==> config.mk <==
export PLATFORM = ihp-sg13g2
export DESIGN_NAME = mdu_sequencer
export DESIGN_NICKNAME = d
export VERILOG_FILES = /design/src/rtl/mdu_pkg.sv /design/src/rtl/mdu_signfix.sv /design/src/rtl/mdu_sequencer.sv
export SDC_FILE = /design/constraint.sdc
export NUM_CORES = 1
export LEC_CHECK = 0
export ABC_AREA = 1
export BUFFER_PORTS_ARGS = -buffer_cell sg13g2_buf_4
export CAP_MARGIN = 20
export CORE_UTILIZATION = 40
export DETAILED_ROUTE_END_ITERATION = 16
export HOLD_SLACK_MARGIN = 0.1
export PLACE_DENSITY_LB_ADDON = 0.2
export SETUP_SLACK_MARGIN = 0.1
export SYNTH_ARGS = -nofsm -noshare
export SYNTH_HDL_FRONTEND = slang
export SYNTH_HIERARCHICAL = 1
export SYNTH_SLANG_ARGS = --single-unit
==> constraint.sdc <==
create_clock -name clk -period 3.15 [get_ports clk]
set_input_delay 0.315 -clock clk [delete_from_list [all_inputs] [get_ports clk]]
set_output_delay 0.315 -clock clk [all_outputs]
set_load 0.03 [all_outputs]
==> src/rtl/mdu_pkg.sv <==
// Shared encodings for the iterative multiply/divide unit.
package mdu_pkg;

  typedef enum logic [1:0] {
    MULT  = 2'b00,
    MULTU = 2'b01,
    DIV   = 2'b10,
    DIVU  = 2'b11
  } op_t;

  typedef enum logic [1:0] {
    IDLE = 2'b00,
    CALC = 2'b01,
    FIX  = 2'b10
  } state_t;

  function automatic logic op_is_signed(input op_t o);
    return ~o[0];
  endfunction

  function automatic logic op_is_div(input op_t o);
    return o[1];
  endfunction

endpackage

==> src/rtl/mdu_signfix.sv <==
// Conditional two's-complement negate: magnitude on entry, sign restore on exit.
module mdu_signfix #(
  parameter int unsigned W = 32
) (
  input  logic [W-1:0] value,
  input  logic         neg,
  output logic [W-1:0] value_c
);

  assign value_c = neg ? (~value + W'(1)) : value;

endmodule

==> src/rtl/mdu_sequencer.sv <==
// Iterative HI/LO multiply/divide unit: one shift-add or restoring
// shift-subtract step per cycle, N steps, then a sign-fix cycle.
module mdu_sequencer
  import mdu_pkg::*;
#(
  parameter int unsigned N = 32
) (
  input  logic         clk,
  input  logic         reset,
  input  logic         start,
  input  logic [1:0]   op,
  input  logic [N-1:0] srca,
  input  logic [N-1:0] srcb,
  input  logic         mthi,
  input  logic         mtlo,
  input  logic [N-1:0] wd,
  output logic [N-1:0] hi,
  output logic [N-1:0] lo,
  output logic         busy,
  output logic         done
);

  localparam int unsigned CW = $clog2(N) + 1;

  state_t        state, next_state;
  logic          load, step, finish;
  logic [CW-1:0] cnt;

  logic          div_op, sign_q, sign_r, div0;
  logic [N-1:0]  a_r;   // multiplicand (mult) or divisor magnitude (div)
  logic [N-1:0]  rem;   // upper product half or partial remainder
  logic [N-1:0]  q;     // multiplier / dividend shifting into quotient

  logic          sa, sb, in_div;
  logic [N-1:0]  a_mag_c, b_mag_c;
  logic [N:0]    mult_sum_c, div_shift_c, div_diff_c;
  logic [N-1:0]  rem_step_c, q_step_c;
  logic [2*N-1:0] prod_fix_c;
  logic [N-1:0]  quo_fix_c, rem_fix_c;
  logic          wr_hi, wr_lo;

  assign in_div = op_is_div(op_t'(op));
  assign sa     = op_is_signed(op_t'(op)) & srca[N-1];
  assign sb     = op_is_signed(op_t'(op)) & srcb[N-1];

  mdu_signfix #(.W(N)) u_mag_a (.value(srca), .neg(sa), .value_c(a_mag_c));
  mdu_signfix #(.W(N)) u_mag_b (.value(srcb), .neg(sb), .value_c(b_mag_c));

  mdu_signfix #(.W(2*N)) u_fix_prod (.value({rem, q}), .neg(sign_q), .value_c(prod_fix_c));
  mdu_signfix #(.W(N))   u_fix_quo  (.value(q),        .neg(sign_q), .value_c(quo_fix_c));
  mdu_signfix #(.W(N))   u_fix_rem  (.value(rem),      .neg(sign_r), .value_c(rem_fix_c));

  // Next-state and control strobes
  always_comb begin
    next_state = state;
    load       = 1'b0;
    step       = 1'b0;
    finish     = 1'b0;
    case (state)
      IDLE: begin
        if (start) begin
          next_state = CALC;
          load       = 1'b1;
        end
      end
      CALC: begin
        step = 1'b1;
        if (cnt == CW'(N - 1)) next_state = FIX;
      end
      FIX: begin
        finish     = 1'b1;
        next_state = IDLE;
      end
      default: next_state = IDLE;
    endcase
  end

  assign wr_hi = (state == IDLE) && !start && mthi;
  assign wr_lo = (state == IDLE) && !start && mtlo;

  // One iteration of the shared datapath
  always_comb begin
    mult_sum_c  = {1'b0, rem} + {1'b0, a_r};
    div_shift_c = {rem, q[N-1]};
    div_diff_c  = div_shift_c - {1'b0, a_r};
    rem_step_c  = rem;
    q_step_c    = q;
    if (div_op) begin
      if (!div_diff_c[N]) begin
        rem_step_c = div_diff_c[N-1:0];
        q_step_c   = {q[N-2:0], 1'b1};
      end else begin
        rem_step_c = div_shift_c[N-1:0];
        q_step_c   = {q[N-2:0], 1'b0};
      end
    end else if (q[0]) begin
      rem_step_c = mult_sum_c[N:1];
      q_step_c   = {mult_sum_c[0], q[N-1:1]};
    end else begin
      rem_step_c = {1'b0, rem[N-1:1]};
      q_step_c   = {rem[0], q[N-1:1]};
    end
  end

  always_ff @(posedge clk) begin
    if (reset) begin
      state <= IDLE;
      busy  <= 1'b0;
      done  <= 1'b0;
    end else begin
      state <= next_state;
      busy  <= (next_state != IDLE);
      done  <= finish;
    end
  end

  always_ff @(posedge clk) begin
    if (reset) begin
      cnt    <= '0;
      div_op <= 1'b0;
      sign_q <= 1'b0;
      sign_r <= 1'b0;
      div0   <= 1'b0;
      a_r    <= '0;
      rem    <= '0;
      q      <= '0;
    end else if (load) begin
      cnt    <= '0;
      div_op <= in_div;
      sign_q <= sa ^ sb;
      sign_r <= sa;
      div0   <= (srcb == '0);
      a_r    <= in_div ? b_mag_c : a_mag_c;
      q      <= in_div ? a_mag_c : b_mag_c;
      rem    <= '0;
    end else if (step) begin
      cnt <= cnt + CW'(1);
      rem <= rem_step_c;
      q   <= q_step_c;
    end
  end

  // A zero divisor leaves the dividend in rem, so only LO needs forcing.
  always_ff @(posedge clk) begin
    if (reset) begin
      hi <= '0;
      lo <= '0;
    end else if (finish) begin
      if (div_op) begin
        hi <= rem_fix_c;
        lo <= div0 ? '1 : quo_fix_c;
      end else begin
        hi <= prod_fix_c[2*N-1:N];
        lo <= prod_fix_c[N-1:0];
      end
    end else begin
      if (wr_hi) hi <= wd;
      if (wr_lo) lo <= wd;
    end
  end

endmodule

==> impl_results.md, run 1 <==
- Status: finished, violations left
- Failing checks: max-fanout violations, negative setup slack
- YS warnings: 8
- Routed length on Metal2: 40.03 mm
- CTS Sinks: 174
- Reg power frac: 39.0%
- Max incr delay on CP: 0.20 ns
- Initial Util: 40.43%
- Yosys reg bits: 174
- Yosys cell types: 37
- RePlAce Congestion: 0.5240
- Layout net count: 3409
- Final critical-path setup slack: -0.08911 ns
- Final period util: 102.8%
- Vias: 19446
- Crit path DAT: 3.41 ns
- Mean Syn Cell Area: 11.88 sq um
- Synth area leader: dfrbpq_1
- CTS tree: done
- Max-fanout violation count: 1
- Worst clock skew: 0.006959 ns
- Worst EP required: 3.32 ns
- Post-Route WL: 85.76 mm
- Drt first pass iters: 4
- Die width: 321.1 um
- Proportion of layout cells with a drive suffix above 1: 14.23%
- Max Transition Viols Final: 0
- Antenna Nets Post-Route: 0
- PwrDens: 218.6 mW/mm^2
- Final HPWL DP: 70.93 mm
- WHS Path Cells: 3
- Die Area: 0.1031 sq mm
- Final setup viols: 27
- GRT Util Overall: 10.62%
- Initial antenna violation count: 0
- First DRT Iteration DRCs: 1305
- Chip Height: 321.1 um
- Worst skew pair latency: 0.30 ns
- Crit end category: flop
- Share of the synthesized area in the top cell type: 26.04%
- Top Ports: 169
- # hold bufs at CTS: 0
- Critical Path Source Type: flop
- Number of global-route vias before repair: 18978
- Num CTS Buffers: 49
- Clk pin slew, worst setup/hold paths: 0.02 ns
- Layout area overhead: 19.57%
- Drt drc: 0
- Worst-path fanout max: 3
- RSZ-0062 raised after global routing: true
- Most frequent CP cell: buf_1
- Critical Path Slowest Stage Cell: dfrbpq_2
- Peak VDD IR: 9.486 mV
- Main synth FF type: dfrbpq_1
- FMAX: 0.3087 GHz
- Worst-margin pin slew: 0.3954 ns
- Root Buffer: buf_16
- Syn Inst Count: 2755
- GRT overflow: 0
- Cell-internal power: 6.259 mW
- Worst Reg-to-Reg Cells: 39
- Pleak: 2828 nW
- Rel. slew slack: 84.23%
- Tmin final: 3.239 ns
- Tapcell Cnt: 0
- Switching share of power: 26.80%
- Max-cap violations: 0
- Core area: 0.08097 sq mm
- CTS Buffer Depth: 3
- Power, Total: 8.554 mW
- Setup CP Type: flop to flop
- WL/cell: 25.85 um
- Hold Crit Class: input port to flop
- Htree depth: 5
- Largest net degree at the start of global routing: 17
- Cells taking the most area after synthesis: dfrbpq_1, a21oi_1, nand2_1
- Clk pwr share: 37.5%
- Fin util: 48.34%
- Placement Rows: 75
- Part of the power in combinational logic: 23.5%
- DR vias/cell: 5.861
- Top cells by count, synth: nand2_1, a21oi_1, inv_1
- Top-count cell post-synth: nand2_1
- Final hold vios: 0
- Post-Syn Area: 0.03273 sq mm
- Antenna diodes: 0
- Global-route wire length before repair: 128.0 mm
- Sequential-to-total area share from yosys stat: 26.04%
- Metal3 routed WL: 40.97 mm
- Psw: 2.293 mW
- WL Metal4: 4.746 mm
- I/O Buffers: 168
[per-stage QoR]
step	worst slack, ns	std cells	hold WS (ns)	TNS (ns)	instance area (sq um)
after floorplan	0.1515	2928	0.2639	0	33990
after global placement	0.004792	3166	0.3027	0	35840
after detailed placement	-0.07385	3166	0.3106	-0.9382	35840
after CTS	0.01509	3246	0.2041	0	38290
after global routing	-0.3534	3318	0.2372	-9.369	39140
final	-0.08911	3318	0.2671	-0.7142	39140
[flip-flops by register name, indices dropped and copies added (netlist names)]
register  cells
a_r          32
busy          1
cnt           6
div0          1
div_op        1
done          1
hi           32
lo           32
q            32
rem          32
sign_q        1
sign_r        1
state         2
[metal layers]
metal / up-vias / global-route usage (%) / part of all wire [%]
Metal3: 592 / 18.42 / 48
Metal1: 10006 / - / -
Metal4: 6 / 0.8138 / 5.5
Metal2: 8842 / 23.73 / 47
Metal5: - / 0 / 0.014
[logic make-up after synthesis]
group,count (synthesis),synth area share [%]
AO/OA/AOI/OAI,771,22.84
XOR/XNOR,201,8.914
buffers and inverters,569,15.17
flip-flops,174,26.04
multiplexers,3,0.1663
other,1,0.02218
AND/OR/NAND/NOR,1036,26.84
[layout by cell type, fill, tap and decap left out, types with 92 or more instances in the layout]
| master | Yosys | final |
|---|---|---|
| a21oi_1 | 340 | 328 |
| a22oi_1 | 92 | 92 |
| buf_1 | 141 | 338 |
| buf_4 | 6 | 171 |
| dfrbpq_1 | 174 | 171 |
| inv_1 | 331 | 344 |
| nand2_1 | 363 | 348 |
| nand2_2 | 83 | 98 |
| nand2b_1 | 113 | 113 |
| nand3_1 | 102 | 102 |
| nor2_1 | 222 | 221 |
| o21ai_1 | 278 | 278 |
| tiehi | 1 | 174 |
| xnor2_1 | 167 | 167 |
[what timing repair did]
action                     in CTS  in global routing
setup buffers                  17                 72
gates resized for setup         5                 50
pin swaps                       4                 34
hold endpoints to repair        0                  0
setup endpoints to repair      33                 54
[critical path: cells and delay by family (launching register included)]
kind | cells | cell delay (ns)
compound gates | 4 | 0.41
buf+inv | 18 | 1.21
flops | 1 | 0.20
simple gates | 17 | 1.28
[final timing paths]
| kind | startpoint | end | slack, ns |
|---|---|---|---|
| setup reg to reg | a_r[0]$_SDFFE_PP0P_ | rem[14]$_SDFFE_PP0P_ | -0.09 |
| hold reg to reg | cnt[2]$_SDFFE_PP0P_ | cnt[2]$_SDFFE_PP0P_ | 0.31 |
| setup / recovery | a_r[0]$_SDFFE_PP0P_ | rem[14]$_SDFFE_PP0P_ | -0.09 |
| hold / removal | wd[9] | lo[9]$_SDFFE_PP0P_ | 0.27 |
[power groups by stage]
| stage | Sequential [mW] | Clock (mW) | Combinational, mW |
|---|---|---|---|
| floorplan | 3.35 | 0 | 1.39 |
| global placement | 3.35 | 0 | 1.89 |
| detailed placement | 3.35 | 0 | 1.91 |
| CTS | 3.33 | 3.23 | 1.93 |
| global route | 3.35 | 3.34 | 2.22 |
| finish | 3.33 | 3.21 | 2.01 |
[area by class of cell]
class / instances / area (sq um)
clock inverter: 14 / 76.20
clock buffer: 49 / 2223
multi-input combinational: 2011 / 19380
fill: 4983 / 41830
inverter: 369 / 2333
sequential: 174 / 8529
tie: 174 / 1263
timing repair buffer: 527 / 5338
(Power assumes the default switching activity.)
==> run 2: changes to the inputs <==
--- a/config.mk
+++ b/config.mk
@@ -12,6 +12,7 @@
 export DETAILED_ROUTE_END_ITERATION = 16
 export HOLD_SLACK_MARGIN = 0.1
 export PLACE_DENSITY_LB_ADDON = 0.2
+export RECOVER_POWER = 50
 export SETUP_SLACK_MARGIN = 0.1
 export SYNTH_ARGS = -nofsm -noshare
 export SYNTH_HDL_FRONTEND = slang
==> impl_results.md, run 2 (synthesis results as in run 1) <==
- Num CTS Buffers: 49 (unchanged)
- Top Ports: 169 (unchanged)
- GR peak layer: Metal2 (unchanged)
- Peak VDD IR: 9.473 mV (was 9.486 mV)
- Hold Crit Class: input port to flop (unchanged)
- Most frequent cells in the layout: buf_1, nand2_1, inv_1 (was nand2_1, inv_1, buf_1)
- Worst EP required: 3.32 ns (about the same)
- CTS Sinks: 174 (unchanged)
- Commonest non-fill, non-tap cell in the layout: buf_1 (was nand2_1)
- Final HPWL DP: 70.93 mm (unchanged)
- Chip Height: 321.1 um (unchanged)
- Reg power frac: 39.1% (was 39.0%)
- Layout net count: 3409 (unchanged)
- RSZ-0062 raised after global routing: true (unchanged)
- Final setup viols: 25 (was 27)
- Final hold vios: 0 (unchanged)
- Max-cap violations: 0 (unchanged)
- Worst-path fanout max: 3 (unchanged)
- Antenna diodes: 0 (unchanged)
- Tapcell Cnt: 0 (unchanged)
- Vias: 19496 (was 19446)
- Clk pwr share: 37.7% (was 37.5%)
- FILL cells: 5047 (was 4983)
- Failing checks: max-fanout violations, negative setup slack (unchanged)
- Critical Path Slowest Stage Cell: dfrbpq_2 (unchanged)
- Proportion of layout cells with a drive suffix above 1: 12.09% (was 14.23%)
- Hold WS: 0.2671 ns (about the same)
- I/O Buffers: 168 (unchanged)
- RePlAce Congestion: 0.5240 (unchanged)
- Grt Metal4 use: 0.8138% (unchanged)
- Initial Util: 40.43% (unchanged)
- Worst skew pair latency: 0.30 ns (about the same)
- Core area: 0.08097 sq mm (unchanged)
- Rel. slew slack: 84.39% (was 84.23%)
- # hold bufs at CTS: 0 (unchanged)
- Clk pin slew, worst setup/hold paths: 0.02 ns (about the same)
- Psw: 2.289 mW (was 2.293 mW)
- Crit end category: flop (unchanged)
- Fin util: 47.71% (was 48.34%)
- Metal3 global-route usage: 18.42% (unchanged)
- Root Buffer: buf_16 (unchanged)
- Part of the power in combinational logic: 23.2% (was 23.5%)
- Die Area: 0.1031 sq mm (unchanged)
- Cell-internal power: 6.224 mW (was 6.259 mW)
- CTS tree: done (unchanged)
- Pleak: 2839 nW (was 2828 nW)
- Number of global-route vias before repair: 18978 (unchanged)
- Max incr delay on CP: 0.20 ns (about the same)
- Post-Route WL: 85.57 mm (was 85.76 mm)
- Htree depth: 5 (unchanged)
- Critical Path Source Type: flop (unchanged)
- Routing usage on Metal2: 23.73% (unchanged)
- Setup CP Type: flop to flop (unchanged)
- GRT Util Overall: 10.62% (unchanged)
- GRT overflow: 0 (unchanged)
- Placement Rows: 75 (unchanged)
- Drt first pass iters: 7 (was 4)
- Crit path DAT: 3.41 ns (about the same)
- Initial antenna violation count: 0 (unchanged)
- CTS Buffer Depth: 3 (unchanged)
- DR vias/cell: 5.876 (was 5.861)
- Switching share of power: 26.88% (was 26.80%)
- Worst clock skew: 0.006653 ns (was 0.006959 ns)
- Status: finished, violations left (unchanged)
- Tmin final: 3.238 ns (was 3.239 ns)
- Final period util: 102.8% (about the same)
- FMAX: 0.3089 GHz (was 0.3087 GHz)
- Max-fanout violation count: 1 (unchanged)
- Register area: 0.008529 sq mm (unchanged)
- Layout area overhead: 18.01% (was 19.57%)
- PwrDens: 220.5 mW/mm^2 (was 218.6 mW/mm^2)
- Max Transition Viols Final: 0 (unchanged)
- Die width: 321.1 um (unchanged)
- WL/cell: 25.79 um (was 25.85 um)
- Antenna Nets Post-Route: 0 (unchanged)
- Largest net degree at the start of global routing: 17 (unchanged)
- Area of the multi-input gates: 0.01937 sq mm (was 0.01938 sq mm)
- Drt drc: 0 (unchanged)
- First DRT Iteration DRCs: 1386 (was 1305)
- Final critical-path setup slack: -0.08757 ns (was -0.08911 ns)
- Most frequent CP cell: buf_1 (unchanged)
- Worst-margin pin slew: 0.3914 ns (was 0.3954 ns)
- Global-route wire length before repair: 128.0 mm (unchanged)
==> run 2: critical path: cells and delay by family, from the launching register on <==
| kind | cells | cell delay, ns |
|---|---|---|
| compound gates | 4 | 0.41 |
| buf+inv | 18 | 1.20 |
| flops | 1 | 0.20 |
| simple gates | 17 | 1.28 |
==> run 2: power groups by stage <==
stage                     registers, mW  clock network [mW]  logic [mW]
final                              3.33                3.21        1.98
after global routing               3.35                3.34        2.19
after CTS                          3.33                3.23        1.93
after detailed placement           3.35                   0        1.91
after global placement             3.35                   0        1.89
after floorplan                    3.35                   0        1.39
==> run 2: through the flow <==
stage	area (sq um)	setup WS (ns)	power (mW)	setup TNS [ns]	std cells
after CTS	38290	0.01509	8.490	0	3246
after floorplan	33990	0.1515	4.742	0	2928
after detailed placement	35840	-0.07385	5.264	-0.9382	3166
final	38630	-0.08757	8.515	-0.5351	3318
after global routing	38630	-0.3534	8.878	-9.369	3318
after global placement	35840	0.004792	5.242	0	3166
==> run 2: per-layer routing <==
metal   vias up  routed length, um
Metal5        -                 27
Metal2     8852              39760
Metal3      627              40750
Metal4        8               5033
Metal1    10009                  -
==> run 2: what timing repair did <==
action / 4_1_cts / 5_1_grt
gates resized for setup: 5 / 50
setup buffers: 17 / 72
setup endpoints to repair: 33 / 54
cloned: 0 / 0
pin swaps: 4 / 34
==> run 2: final cells by class <==
class / instances / area share, %
tie cells: 174 / 3.269
inverters: 369 / 6.041
flip-flops and latches: 174 / 22.08
repair buffers: 527 / 12.52
clock inverters: 14 / 0.1973
clock buffers: 49 / 5.754
multi-input cells: 2011 / 50.13
==> run 2: path summary, 6_finish.rpt <==
kind	cells past startpoint	endpoint	slack, ns	from
min reg2reg	2	cnt[2]$_SDFFE_PP0P_	0.31	cnt[2]$_SDFFE_PP0P_
max	39	rem[14]$_SDFFE_PP0P_	-0.09	a_r[0]$_SDFFE_PP0P_
max reg2reg	39	rem[14]$_SDFFE_PP0P_	-0.09	a_r[0]$_SDFFE_PP0P_
min	3	lo[9]$_SDFFE_PP0P_	0.27	wd[9]
